**config.mk**
```make
export PLATFORM = asap7
export DESIGN_NAME = emg_scan_controller
export DESIGN_NICKNAME = d
export VERILOG_FILES = /design/src/rtl/emg_scan_controller.sv
export SDC_FILE = /design/constraint.sdc
export NUM_CORES = 1
export LEC_CHECK = 0
export ABC_AREA = 1
export BUFFER_PORTS_ARGS = -buffer_cell BUFx2_ASAP7_75t_R
export CORE_UTILIZATION = 52
export CORNER = WC
export DETAILED_ROUTE_END_ITERATION = 12
export GPL_TIMING_DRIVEN = 0
export HOLD_SLACK_MARGIN = 10.0
export PLACE_DENSITY_LB_ADDON = 0.05
export SLEW_MARGIN = 0
export SYNTH_ARGS = -nofsm -noshare
export SYNTH_HDL_FRONTEND = slang
export SYNTH_SLANG_ARGS = --single-unit
```
**constraint.sdc**
```tcl
# times in ps, capacitances in fF
create_clock -name CLK -period 550 [get_ports CLK]
set_clock_uncertainty 20 [all_clocks]
set_input_delay 55 -clock CLK [delete_from_list [all_inputs] [get_ports CLK]]
set_output_delay 55 -clock CLK [all_outputs]
set_load 0.5 [all_outputs]
```
**src/rtl/emg_scan_controller.sv**
```systemverilog
// rtl/emg_scan_controller.sv - EMG mux/ADC channel scan sequencer
module emg_scan_controller #(
    parameter int NUM_CH        = 16,
    parameter int CH_W          = 4,
    parameter int DATA_W        = 10,
    parameter int SETTLE_CYCLES = 4,
    parameter int TIMEOUT       = 31
) (
    input  logic              CLK,
    input  logic              Reset,
    input  logic              enable,
    input  logic              single_shot,
    input  logic [NUM_CH-1:0] ch_mask,
    input  logic              err_clr,
    input  logic              adc_done,
    input  logic [DATA_W-1:0] adc_data,
    output logic [CH_W-1:0]   CH_Sel,
    output logic              start,
    output logic              sample_valid,
    output logic [CH_W-1:0]   sample_ch,
    output logic [DATA_W-1:0] sample_data,
    output logic              frame_done,
    output logic              busy,
    output logic              timeout_err
);

    localparam int SW = $clog2(SETTLE_CYCLES + 1);
    localparam int TW = $clog2(TIMEOUT + 1);

    typedef enum logic [1:0] {S_IDLE, S_SETTLE, S_START, S_WAIT} state_t;

    state_t              state_q, state_d;
    logic [NUM_CH-1:0]   act_mask_q, act_mask_d;
    logic [CH_W-1:0]     ch_sel_q, ch_sel_d;
    logic [SW-1:0]       settle_cnt_q, settle_cnt_d;
    logic [TW-1:0]       tmo_cnt_q, tmo_cnt_d;
    logic                sv_q, sv_d;
    logic [CH_W-1:0]     sch_q, sch_d;
    logic [DATA_W-1:0]   sdata_q, sdata_d;
    logic                fd_q, fd_d;
    logic                err_q, err_d;
    logic                shot_done_q, shot_done_d;

    logic [CH_W:0]       lo_new;
    logic [CH_W:0]       nxt_above;
    logic                complete;
    logic                wrap;
    logic [CH_W-1:0]     next_ch;

    // Lowest set bit of m (optionally strictly above 'after'); MSB flags that one exists.
    function automatic logic [CH_W:0] lowest_set(input logic [NUM_CH-1:0] m,
                                                 input logic [CH_W-1:0]   after,
                                                 input logic              strict);
        logic [CH_W:0] r;
        r = '0;
        for (int i = NUM_CH - 1; i >= 0; i--) begin
            if (m[i] && (!strict || (CH_W'(i) > after))) begin
                r = {1'b1, CH_W'(i)};
            end
        end
        return r;
    endfunction

    // State register
    always_ff @(posedge CLK or posedge Reset) begin
        if (Reset) begin
            state_q <= S_IDLE;
        end else begin
            state_q <= state_d;
        end
    end

    // Datapath registers: channel, mask, counters, sample and status flags
    always_ff @(posedge CLK or posedge Reset) begin
        if (Reset) begin
            act_mask_q   <= '0;
            ch_sel_q     <= '0;
            settle_cnt_q <= '0;
            tmo_cnt_q    <= '0;
            sv_q         <= 1'b0;
            sch_q        <= '0;
            sdata_q      <= '0;
            fd_q         <= 1'b0;
            err_q        <= 1'b0;
            shot_done_q  <= 1'b0;
        end else begin
            act_mask_q   <= act_mask_d;
            ch_sel_q     <= ch_sel_d;
            settle_cnt_q <= settle_cnt_d;
            tmo_cnt_q    <= tmo_cnt_d;
            sv_q         <= sv_d;
            sch_q        <= sch_d;
            sdata_q      <= sdata_d;
            fd_q         <= fd_d;
            err_q        <= err_d;
            shot_done_q  <= shot_done_d;
        end
    end

    // Next-state and datapath update; a finished single-shot frame stays parked until enable drops
    always_comb begin
        state_d      = state_q;
        act_mask_d   = act_mask_q;
        ch_sel_d     = ch_sel_q;
        settle_cnt_d = settle_cnt_q;
        tmo_cnt_d    = tmo_cnt_q;
        sv_d         = 1'b0;
        sch_d        = sch_q;
        sdata_d      = sdata_q;
        fd_d         = 1'b0;
        err_d        = err_clr ? 1'b0 : err_q;
        shot_done_d  = enable ? shot_done_q : 1'b0;
        lo_new       = lowest_set(ch_mask, '0, 1'b0);
        nxt_above    = lowest_set(act_mask_q, ch_sel_q, 1'b1);
        complete     = 1'b0;
        wrap         = 1'b0;
        next_ch      = '0;
        case (state_q)
            S_IDLE: begin
                if (enable && lo_new[CH_W] && !shot_done_q) begin
                    act_mask_d   = ch_mask;
                    ch_sel_d     = lo_new[CH_W-1:0];
                    settle_cnt_d = '0;
                    state_d      = S_SETTLE;
                end
            end
            S_SETTLE: begin
                if (settle_cnt_q == SW'(SETTLE_CYCLES - 1)) begin
                    state_d = S_START;
                end else begin
                    settle_cnt_d = settle_cnt_q + SW'(1);
                end
            end
            S_START: begin
                tmo_cnt_d = '0;
                state_d   = S_WAIT;
            end
            S_WAIT: begin
                // adc_done takes priority over a timeout landing in the same cycle
                if (adc_done) begin
                    sv_d     = 1'b1;
                    sch_d    = ch_sel_q;
                    sdata_d  = adc_data;
                    complete = 1'b1;
                end else if (tmo_cnt_q == TW'(TIMEOUT - 1)) begin
                    err_d    = 1'b1;
                    complete = 1'b1;
                end else begin
                    tmo_cnt_d = tmo_cnt_q + TW'(1);
                end
                if (complete) begin
                    wrap    = !nxt_above[CH_W];
                    next_ch = wrap ? lo_new[CH_W-1:0] : nxt_above[CH_W-1:0];
                    if (wrap) begin
                        fd_d       = 1'b1;
                        act_mask_d = ch_mask;
                    end
                    if (!enable || (wrap && (single_shot || !lo_new[CH_W]))) begin
                        state_d = S_IDLE;
                        if (wrap && single_shot && enable) begin
                            shot_done_d = 1'b1;
                        end
                    end else begin
                        ch_sel_d     = next_ch;
                        settle_cnt_d = '0;
                        state_d      = S_SETTLE;
                    end
                end
            end
            default: state_d = S_IDLE;
        endcase
    end

    // Outputs decoded straight from the state so reset drops them immediately
    always_comb begin
        start = (state_q == S_START);
        busy  = (state_q != S_IDLE);
    end

    assign CH_Sel       = ch_sel_q;
    assign sample_valid = sv_q;
    assign sample_ch    = sch_q;
    assign sample_data  = sdata_q;
    assign frame_done   = fd_q;
    assign timeout_err  = err_q;

endmodule
```
## Word level (Yosys, flattened, before mapping)

Index checks and enable logic that the tools add are counted.

| storage, ports and cells | value |
|---|---|
| flip-flop bits (word level) | 48 |
| output and inout port bits | 23 |
| bits of input ports | 32 |

| operators by class | value |
|---|---|
| mux-type cells | 70 |
| add/subtract/negate cells | 2 |
| eq/ne operators | 13 |
| reductions and logical operators | 37 |
| order comparisons | 15 |

Operators by type and width:

| operator | count |
|---|---|
| 5-bit two-way mux | 33 |
| 16-bit two-way mux | 3 |
| 4-bit greater-than comparator, first input constant | 8 |
| 16-bit one-hot mux with 2 select lines | 1 |
| 1-bit logical AND | 20 |
| 1-bit two-way mux | 18 |
| 3-bit by 4-bit greater-than comparator with 1-bit output, first input constant | 4 |
| 4-bit two-way mux | 4 |
| 2-bit != test, second input constant | 8 |
| 3-bit two-way mux | 4 |
| 5-bit one-hot mux with 2 select lines | 1 |
| 3-bit one-hot mux with 3 select lines | 1 |
| 2-bit by 4-bit greater-than comparator with 1-bit output, first input constant | 2 |
| 2-bit one-hot mux with 4 select lines | 1 |
| 4-bit one-hot mux with 2 select lines | 1 |
| 4-bit AND reduction | 2 |
| 2-bit two-way mux | 3 |
| 3-bit AND reduction | 2 |
| 2-bit nonzero test | 3 |
| 5-bit by 1-bit adder with 5-bit output, second input constant | 1 |
| 5-bit equality test, second input constant | 1 |
| 5-bit AND reduction | 1 |
| 2-bit equality test, second input constant | 2 |
| 1-bit by 4-bit greater-than comparator with 1-bit output, first input constant | 1 |
| 8 further kinds | 12 |

## Logic depth before layout (Yosys ltp)

Gate-level depths: netlist of the first run.

| logic depth | value |
|---|---|
| depth after elaboration | 24 |
| gate-level depth with buffers | 15 |
| gate-level depth less buffers | 14 |

## Least setup slack after synthesis of the first run

No wires, ideal clock.

| timing | value |
|---|---|
| path kind | register to register |
| start | register ch_sel_q[3], in the netlist CH_Sel[3] |
| end | register ch_sel_q[1], in the netlist CH_Sel[1] |
| stages on the path, launching flop included | 14 |
| data arrival time | 498.0 ps |
| path buffers | 0 |
| data required time | 491.4 ps |
| path slack | -6.6 ps |
| cells stage by stage | DFFASRHQNx1 > NOR2x2 > INVx2 > OAI21x1 > INVx2 > NOR2x1 > NAND2x1 > INVx1 > AND3x4 > NAND2x2 > OAI21x1 > AOI21x1 > NOR2x1 > AOI21x1 |

| on the way | value |
|---|---|
| longest elaborated chain between the ends | 22 |

RTL lines:

| element | line | text |
|---|---|---|
| from (decl) | 34 | `logic [CH_W-1:0] ch_sel_q, ch_sel_d;` |
| from (signal assigned) | 88 | `ch_sel_q <= ch_sel_d;` |
| 4-bit greater-than comparator | 57 | `if (m[i] && (!strict \|\| (CH_W'(i) > after))) begin` |
| 1-bit logical AND | 57 |  |
| 5-bit two-way mux (14 in a row) | 57 |  |
| 5-bit two-way mux (*) | 57 |  |
| 1-bit logical NOT | 152 | `wrap = !nxt_above[CH_W];` |
| 1-bit logical AND | 158 | `if (!enable \|\| (wrap && (single_shot \|\| !lo_new[CH_W]))) begin` |
| 1-bit logical OR | 158 |  |
| 2-bit != test (no source line) | -- |  |
| 4-bit AND reduction (no source line) | -- |  |

Mark *: on every way between the ends. The rest lies on a longest branch, timed or not. The select of a mux whose other input is x is not followed.
A chain may end at the register's enable or synchronous reset.

## Worst setup path after layout of the first run

| timing | value |
|---|---|
| start | register ch_sel_q[0], in the netlist CH_Sel[0] |
| end | register act_mask_q[11] |

| on the way | value |
|---|---|
| longest elaborated chain between the ends | 19 |

RTL lines:

| element | line | text |
|---|---|---|
| 4-bit greater-than comparator | 57 |  |
| 1-bit logical AND | 57 |  |
| 5-bit two-way mux (14 in a row) | 57 |  |
| 5-bit two-way mux (*) | 57 |  |
| 2-bit != test (no source line) (*) | -- |  |
| 4-bit AND reduction (no source line) (*) | -- |  |
| to (signal assigned) | 87 | `act_mask_q <= act_mask_d;` |
| to (decl) | 33 | `logic [NUM_CH-1:0] act_mask_q, act_mask_d;` |

Mark *: on every way between the ends. The rest lies on a longest branch, timed or not.

==> flow_results.org, run 1 <==
** Setup path
- Slowest stage cell on the critical path :: DFFASRHQNx1_ASAP7_75t_R
- Type of the worst setup path :: reg2reg
- Count of buffer and inverter cells on the critical path :: 3
- The worst setup path is launched from a flip-flop.
- Data on the critical path is required at its endpoint by 589 ps.
- Data arrives at the worst endpoint at 601 ps.
- Type of element capturing the critical path :: flip-flop
- Cell class contributing the biggest share of worst-path delay :: simple AND/OR/NAND/NOR gates
- The signal on the critical path passes through NAND2x1 > AOI21x1 > NOR2x1 > NAND2x1 > INVx1 > AND3x4 > NAND2x2 > NAND2x2 > INVx2 > NOR2x2 > BUFx6f > NOR2x1 > AO21x2.
- The largest single stage delay on the critical path is 132 ps.
- Critical Path Fanout Max :: 6

** Status
- The run finished, with violations left.
- The final reports fail on negative setup slack.

** Synthesis
- Combined area of all synthesized cells :: 41.9 um^2
- Number of unique standard cell types used by synthesis :: 32
- Number of warnings printed during yosys synthesis :: 1
- Yosys top cell area share :: 42.5%
- In this run, synthesis produced a sequential element count of 47.
- The synthesized netlist devotes 24.5% of its cell area to compound gates.
- Average footprint of a synthesized cell :: 0.131 um^2
- XOR/XNOR Fraction of Synth Area :: 0.383%
- Summing the areas of all fa, ha and maj instances in the mapped netlist gives 0% of the synthesized area.
- Sequential cells were found to cover 42.5% of the synthesized design area.
- Largest family of logic cells by synthesized area :: compound AO/OA/AOI/OAI gates
- Cell count after synthesis :: 320
- Cell type with the largest total area after synthesis :: DFFASRHQNx1_ASAP7_75t_R
- After synthesis, the cell types taking the most area are DFFASRHQNx1_ASAP7_75t_R 43%, NOR2x1_ASAP7_75t_R 12%, AO21x1_ASAP7_75t_R 6.3%, OAI21x1_ASAP7_75t_R 5.3%, INVx1_ASAP7_75t_R 5.2%.
- After Yosys synthesis, and, or, nand and nor cells account for 24.2% of the synthesized area.

** Placed design
- DP HPWL :: 620 um
- Final weighted congestion in routability-driven placement :: 0.570
- Input and output buffers added on the ports amount to 54.

** Drt
- In the routed layout, each cell is associated on average with a via count of 5.78.
- Violation count after the first detailed-routing iteration :: 89
- After detailed routing, the average wire length per cell comes to 1.48 um.
- Via count of the routed design :: 3429
- Post-DRT Antenna Nets :: 0
- DRC Markers :: 0
- Summed over all layers, the routed wires come to 879 um.
- In the detailed route, the total length drawn on M3 is 438 um.
- The first TritonRoute pass finished after 3 iterations.
- The detailed router put a total of 323 um of wire on M2.
- In the detailed route, the total length drawn on M4 is 84 um.

** Die
- Initial Util :: 54.4%
- In this run the core area contains 32 standard-cell rows.
- Die W :: 11.0 um
- The die covers 120 um^2.
- Die Height :: 11.0 um
- Io pins :: 55
- Area of the core :: 77.0 um^2

** STA
- Number of endpoints failing setup at the final stage :: 19
- RSZ-0062 raised after global routing :: true
- Adding up every negative setup slack in the final design gives -129 ps.
- Static timing analysis puts the maximum clock frequency at 1780 MHz.
- Fin. Hold Viols :: 0
- The worst pin sits at a relative slew slack of 72.8%.
- Setup slack on the critical path of the routed design comes to -12.2 ps.
- The routed design could run at a clock period as short as 562 ps.
- The total count of max-transition violations in the final report was 0.
- Dividing the final minimum period by the clock period gives 102%.
- Transition time at the pin with the least slew margin :: 87.0 ps
- Worst hold slack across all endpoints :: 16.1 ps

** Clocking
- TritonCTS clock tree :: done
- In this run, CTS created clock tree buffers numbering 5.
- H-tree Lvls :: 2
- The clock passes through at most 2 buffers.
- The clock reaches the later pin of the worst-skew pair after 88 ps.
- CTS Root Buffer Type :: BUFx2_ASAP7_75t_R
- Clock Pin Slew Worst Setup and Hold Paths :: 76 ps
- The tree built by TritonCTS fans out to 47 sinks.

** Cells and area
- Area of the multi-input gates :: 20.9 um^2
- From synthesis to final layout, the design area changed by 40.4%.
- Sequential cell area in the final layout :: 17.8 um^2
- Filler cell count :: 412
- In the final design database the tool counted 560 nets.
- N_diodes :: 0
- Layout cell share with drive strength beyond 1 :: 43.3%

** GRT
- The first global-routing pass estimated 1480 um of wire.
- For this run, the total global-route usage over all layers was measured as 9.27%.
- Gr ovfl total :: 0
- The number of global-route vias before repair came to 3247.
- Entering global routing, the biggest net connects 22 pins.

** Power and ir drop
- Tot Pwr :: 0.503 mW
- Power spread over the standard cell area amounts to 8550 nW/um^2.
- In this run the static leakage power is 599 nW.
- IR analysis of the VDD net gives a maximum drop of 0.00294 V.

** Run
- Max-cap violations in this run came to 0.

** Worst hold path
- Worst min path class :: in2reg
==> worst register-to-register path, stage by stage, from the launching register on <==
cell and delay [ps]:
DFFASRHQNx1_ASAP7_75t_R 132, NAND2x1_ASAP7_75t_R 41, AOI21x1_ASAP7_75t_R 32, NOR2x1_ASAP7_75t_R 29, NAND2x1_ASAP7_75t_R 29, INVx1_ASAP7_75t_R 20
AND3x4_ASAP7_75t_R 40, NAND2x2_ASAP7_75t_R 31, NAND2x2_ASAP7_75t_R 20, INVx2_ASAP7_75t_R 20, NOR2x2_ASAP7_75t_R 32, BUFx6f_ASAP7_75t_R 44
NOR2x1_ASAP7_75t_R 18, AO21x2_ASAP7_75t_R 27
==> cells by family (layout without fill, tap and decap cells) <==
| family | after synthesis | count (layout) |
|---|---|---|
| AOI/OAI and AO/OA | 96 | 96 |
| and+or+nand+nor | 109 | 109 |
| DFF | 47 | 47 |
| other | 1 | 47 |
| buffers and inverters | 66 | 229 |
| xor gates and xnor gates | 1 | 1 |
==> registers in the layout (all words and copies together) (netlist names) <==
signal        count
act_mask_q       15
sample_valid      1
sample_data      10
sample_ch         4
shot_done_q       1
tmo_cnt_q         5
frame_done        1
settle_cnt_q      3
state_q           2
CH_Sel            4
timeout_err       1
==> area by class of cell <==
cell class,instances,share of cell area [%]
plain buffers,8,1.36
clock buffers,5,0.620
clock inverters,3,0.496
inverters,58,4.69
multi-input cells,206,35.5
flip-flops and latches,47,30.3
well taps,64,3.17
tie cells,47,3.50
repair buffers,155,20.4
==> worst paths after layout <==
path | start | end | slack [ps] | cells past startpoint
min in group asynchronous | Reset | sample_data[5]$_DFFE_PP0P_ | 19 | 5
max reg2reg | CH_Sel[0]$_DFFE_PP0P_ | act_mask_q[11]$_DFFE_PP0P_ | -12 | 13
max | CH_Sel[0]$_DFFE_PP0P_ | act_mask_q[11]$_DFFE_PP0P_ | -12 | 13
min | adc_data[6] | sample_data[6]$_DFFE_PP0P_ | 16 | 4
max in group asynchronous | Reset | CH_Sel[1]$_DFFE_PP0P_ | 407 | 6
min reg2reg | settle_cnt_q[2]$_DFFE_PP0P_ | settle_cnt_q[2]$_DFFE_PP0P_ | 58 | 1
==> cells in the final DEF, fill, tap and decap left out, types with 4 or more instances in the layout <==
cell and instances:
BUFx2_ASAP7_75t_R 156, AO21x1_ASAP7_75t_R 30, INVx2_ASAP7_75t_R 7, NAND2x1_ASAP7_75t_R 20, OA21x2_ASAP7_75t_R 8, TIEHIx1_ASAP7_75t_R 47
AOI21x1_ASAP7_75t_R 18, OAI21x1_ASAP7_75t_R 19, NOR2x2_ASAP7_75t_R 5, NOR2x1_ASAP7_75t_R 53, INVx1_ASAP7_75t_R 48, BUFx6f_ASAP7_75t_R 7
OR3x1_ASAP7_75t_R 4, DFFASRHQNx1_ASAP7_75t_R 47, AO21x2_ASAP7_75t_R 14, AND2x2_ASAP7_75t_R 10
==> power by group <==
part | internal [mW] | switching (mW)
clock | 0.0104 | 0.0278
combinational | 0.161 | 0.152
sequential | 0.122 | 0.0298
==> cells in the mapped netlist <==
cell type	instances
OR3x1_ASAP7_75t_R	4
BUFx6f_ASAP7_75t_R	2
INVx3_ASAP7_75t_R	1
AO21x2_ASAP7_75t_R	14
AO21x1_ASAP7_75t_R	30
AND3x4_ASAP7_75t_R	2
AND2x2_ASAP7_75t_R	11
AND4x1_ASAP7_75t_R	2
AND3x1_ASAP7_75t_R	4
OA21x2_ASAP7_75t_R	8
NOR2x1_ASAP7_75t_R	56
XOR2x2_ASAP7_75t_R	1
NAND2x1_ASAP7_75t_R	21
OR2x2_ASAP7_75t_R	2
DFFASRHQNx1_ASAP7_75t_R	47
OAI22x1_ASAP7_75t_R	2
NOR2x2_ASAP7_75t_R	2
AOI211x1_ASAP7_75t_R	3
AND2x4_ASAP7_75t_R	1
INVx1_ASAP7_75t_R	50
INVx2_ASAP7_75t_R	5
AO32x1_ASAP7_75t_R	1
BUFx3_ASAP7_75t_R	1
OR4x1_ASAP7_75t_R	1
TIEHIx1_ASAP7_75t_R	1
BUFx2_ASAP7_75t_R	5
INVx4_ASAP7_75t_R	2
AOI21x1_ASAP7_75t_R	18
OAI21x1_ASAP7_75t_R	19
AOI22x1_ASAP7_75t_R	1
OR5x1_ASAP7_75t_R	1
NAND2x2_ASAP7_75t_R	2
==> repair_timing <==
| item | CTS | global route |
|---|---|---|
| gates resized for setup | 14 | 5 |
| hold buffers | 61 | 2 |
| gates cloned | 3 | 0 |
| setup buffers | 24 | 9 |
| endpoints found under the hold margin | 59 | 2 |
| pin swaps | 16 | 11 |
| endpoints found under the setup margin | 22 | 20 |
==> metal layers <==
layer | share of wire, % | global-route usage (%)
M7 | 0 | 0
M6 | 0 | 0
M5 | 3.8 | 2.54
M4 | 9.6 | 2.18
M3 | 50 | 18.7
M2 | 37 | 21.8
==> per-stage QoR <==
| stage | cells | worst slack (ps) | utilization, % | area (um^2) |
|---|---|---|---|---|
| 3_3_place_gp | 484 | -35.1 | 64.6 | 49.7 |
| 4_1_cts | 582 | -0.918 | 75.1 | 57.8 |
| 6_report | 593 | -12.2 | 76.4 | 58.8 |
| 2_1_floorplan | 366 | -4.85 | - | 43.9 |
| 5_1_grt | 593 | -30.4 | 76.4 | 58.8 |
| 3_5_place_dp | 486 | -42.3 | 65.2 | 50.2 |
Power figures use the tool's default switching activity.
==> inputs of run 2 (changes only) <==
--- a/config.mk
+++ b/config.mk
@@ -6,12 +6,14 @@
 export NUM_CORES = 1
 export LEC_CHECK = 0
 export ABC_AREA = 1
+export ABC_CLOCK_PERIOD_IN_PS = 550
 export BUFFER_PORTS_ARGS = -buffer_cell BUFx2_ASAP7_75t_R
 export CORE_UTILIZATION = 52
 export CORNER = WC
 export DETAILED_ROUTE_END_ITERATION = 12
 export GPL_TIMING_DRIVEN = 0
 export HOLD_SLACK_MARGIN = 10.0
+export MAX_ROUTING_LAYER = M5
 export PLACE_DENSITY_LB_ADDON = 0.05
 export SLEW_MARGIN = 0
 export SYNTH_ARGS = -nofsm -noshare
==> run 2 against run 1 <==
The flow still finishes with violations (negative setup slack). Die area stayed put. Hold slack worse by 0.53 ps. Sequential power barely moved. Cell count rose by 0.34%. Maximum frequency is 0.77% lower. Setup slack got worse by 4.4 ps. Non-clock buffer count rose by 2. Register-to-register slack got worse by 4 ps. Clock-buffer cell count is the same. Critical path depth stayed put. Critical endpoint unchanged.
==> flow_results.org, run 2 (same netlist as run 1, synthesis figures left out) <==
** Status
- Run status :: complete, but fails checks
- The checks that failed: negative setup slack.

** Drt
- DRT M2 WL :: 331 um
- Total wirelength of the detailed-routed design :: 889 um
- For this run, design rule violations remaining after detail routing come to 0.
- Summing over every cut layer, the via total after detailed routing is 3439.
- First-pass DRT Iterations :: 4
- Violation count after the first detailed-routing iteration :: 103
- Detailed routing placed a total of 455 um of wire on M3.
- After detailed routing, the M4 layer carries 73 um of wire.
- Via density per instance :: 5.78
- The count of nets left with antenna violations once routing finished came out at 0.
- Wirelength per Cell :: 1.49 um

** Setup path
- Slowest stage cell on the critical path :: DFFASRHQNx1_ASAP7_75t_R
- The most critical setup path has its startpoint at CH_Sel[0]$_DFFE_PP0P_.
- Launch instance of the worst register-to-register path :: CH_Sel[0]$_DFFE_PP0P_
- The worst register-to-register path has a depth of 13.
- Type of the worst setup path :: reg2reg
- Cell class contributing the biggest share of worst-path delay :: simple AND/OR/NAND/NOR gates
- The worst setup path is launched from a flip-flop.
- Along the worst path, the maximum fanout reaches 6.
- The worst register-to-register path ends at act_mask_q[11]$_DFFE_PP0P_.
- For the worst setup path, the data required time is 589 ps.
- The number of buffers and inverters on the critical path is 3.
- Arrival time of data at the critical path endpoint :: 606 ps
- Type of element capturing the critical path :: flip-flop
- Maximum single-stage delay on the critical path :: 133 ps
- Worst path cell trace :: NAND2x1 > AOI21x1 > NOR2x1 > NAND2x1 > INVx1 > AND3x4 > NAND2x2 > NAND2x2 > INVx2 > NOR2x2 > BUFx6f > NOR2x1 > AO21x2
- Register-to-Register Setup Slack :: -17 ps

** Die
- Area of the core :: 77.0 um^2
- Measured along the y axis, the die boundary spans 11.0 um.
- Count of standard-cell rows :: 32
- Die W :: 11.0 um
- The floorplan step defined a die boundary enclosing 120 um^2.
- Initial Util :: 54.4%
- Io pins :: 55

** Cells and area
- Layout Nets :: 562
- The area growth from synthesis to layout is 41.1%.
- In the layout the commonest cells are 156 x BUFx2_ASAP7_75t_R, 52 x NOR2x1_ASAP7_75t_R, 48 x INVx1_ASAP7_75t_R.
- Sequential cell area in the final layout :: 17.8 um^2
- Final Cell Area :: 59.1 um^2
- Filler cell count :: 410
- Layout cell share with drive strength beyond 1 :: 43.7%
- In the final layout, the multi-input gates occupy 20.9 um^2.
- The repair_antennas step left the layout with diodes totalling 0.
- The register with the most flip-flops in the layout has 15 of them.
- Leaving out fill and tap cells, the most frequent cell in the layout is BUFx2_ASAP7_75t_R.
- Non-Filler Instances :: 595
- Largest reg by FF count :: act_mask_q
- Core utilization of the finished layout :: 76.8%

** Clocking
- Sink count of the clock tree :: 47
- The cell sitting at the root of the clock tree is a BUFx2_ASAP7_75t_R.
- CTS built an H-tree with a depth of 2.
- TritonCTS created 5 clock buffers.
- For the worst-skew pair, the clock arrives at the later sink with an insertion delay of 88 ps.
- TritonCTS clock tree :: done
- Clock-pin slew was measured on the worst setup and hold paths at 75 ps.
- Clock Path Buffers :: 2

** Power and ir drop
- In this run the static leakage power is 605 nW.
- Power density cells :: 8590 nW/um^2
- Relative contribution of the clock network to total power :: 7.5%
- Part of the total power dissipated in sequential elements :: 29.9%
- Net switching is 41.7% of the power.
- Combinational logic is responsible for 62.6% of the overall power.
- The analysis attributes to net switching a power of 0.211 mW.
- Worst-case vdd ir drop :: 0.00276 V
- Tot Pwr :: 0.507 mW
- Internal power summed over all cells :: 0.295 mW

** Worst hold path
- For hold timing, the worst endpoint is sample_data[6]$_DFFE_PP0P_.
- The tightest min-delay check is of the in2reg type.
- Worst min-delay path startpoint :: adc_data[6]
- Counting instances, the worst hold path has a depth of 4.

** STA
- Max Transition Viols Final :: 0
- Fin crit share :: 103%
- Fin Setup TNS :: -169 ps
- Number of endpoints failing setup at the final stage :: 23
- The number of failing hold endpoints at the final stage was 0.
- Transition time at the pin with the least slew margin :: 89.7 ps
- Maximum clock rate :: 1760 MHz
- Setup repair after global routing could not meet its margin everywhere.
- In this run the tightest slew margin relative to its limit is 72.0%.
- Worst hold slack across all endpoints :: 15.6 ps
- After layout, the worst setup slack is -16.6 ps.
- The routed design could run at a clock period as short as 567 ps.

** Placed design
- The wire-length estimate of the detail-placed layout is 620 um.
- Number of buffer cells added on primary ports :: 54
- Timing analysis after detailed placement gives a worst setup slack of -42.4 ps.
- Once placement finished, the instance area stood at 50.2 um^2.
- Total placed cells including tap cells :: 486
- The congestion estimate from routability-driven global placement came to 0.572.

** GRT
- Entering global routing, the biggest net connects 22 pins.
- Via count of the first global-routing pass :: 3235
- The first global-routing pass estimated 1480 um of wire.
- Aggregate global-route resource usage :: 12.0%
- Summed over all layers, the global routing overflow is 0.

** Run
- Number of violations of the max-capacitance limit :: 0
## run 2: routing by layer
| metal | vias to the layer above | global-route usage, % | share of wire (%) |
|---|---|---|---|
| M7 | - | - | 0 |
| M6 | 0 | - | 0 |
| M5 | 0 | 2.16 | 3.1 |
| M4 | 41 | 2.11 | 8.2 |
| M3 | 177 | 18.9 | 51 |
| M2 | 1833 | 21.8 | 37 |
| M1 | 1388 | - | - |
## run 2: how the worst max path moves through the flow
stage / cells past startpoint / end / slack [ps]
finish: 13 / act_mask_q[11]$_DFFE_PP0P_ / -17
global route: 13 / act_mask_q[11]$_DFFE_PP0P_ / -32
CTS: 16 / act_mask_q[11]$_DFFE_PP0P_ / -1
detailed placement: 13 / CH_Sel[1]$_DFFE_PP0P_ / -42
global placement: 13 / CH_Sel[1]$_DFFE_PP0P_ / -35
floorplan: 13 / CH_Sel[1]$_DFFE_PP0P_ / -5
## run 2: cell type report
class	count	share of cell area, %
clock inverters	3	0.493
flip-flops and latches	47	30.2
inverters	58	4.66
well taps	64	3.16
clock buffers	5	0.617
multi-input cells	206	35.4
plain buffers	8	1.36
tie cells	47	3.48
repair buffers	157	20.7
## run 2: power groups by stage
stage	registers (mW)	logic, mW	clock network (mW)
floorplan	0.152	0.214	0
global placement	0.156	0.253	0
detailed placement	0.156	0.257	0
CTS	0.151	0.299	0.0388
global route	0.155	0.334	0.0408
finish	0.152	0.318	0.0382
## run 2: repair_timing
action,CTS,global route
pin swaps,16,13
hold buffers,61,1
cloned,3,0
gates resized for setup,14,7
endpoints found under the hold margin,59,1
setup endpoints to repair,22,20
setup buffers,24,12
## run 2: worst register-to-register path, delay by kind of cell (launching register included)
| kind | cells | stage delay, ps |
|---|---|---|
| AO/OA/AOI/OAI | 2 | 60 |
| buffers and inverters | 3 | 83 |
| flip-flops | 1 | 133 |
| AND/OR/NAND/NOR | 8 | 242 |
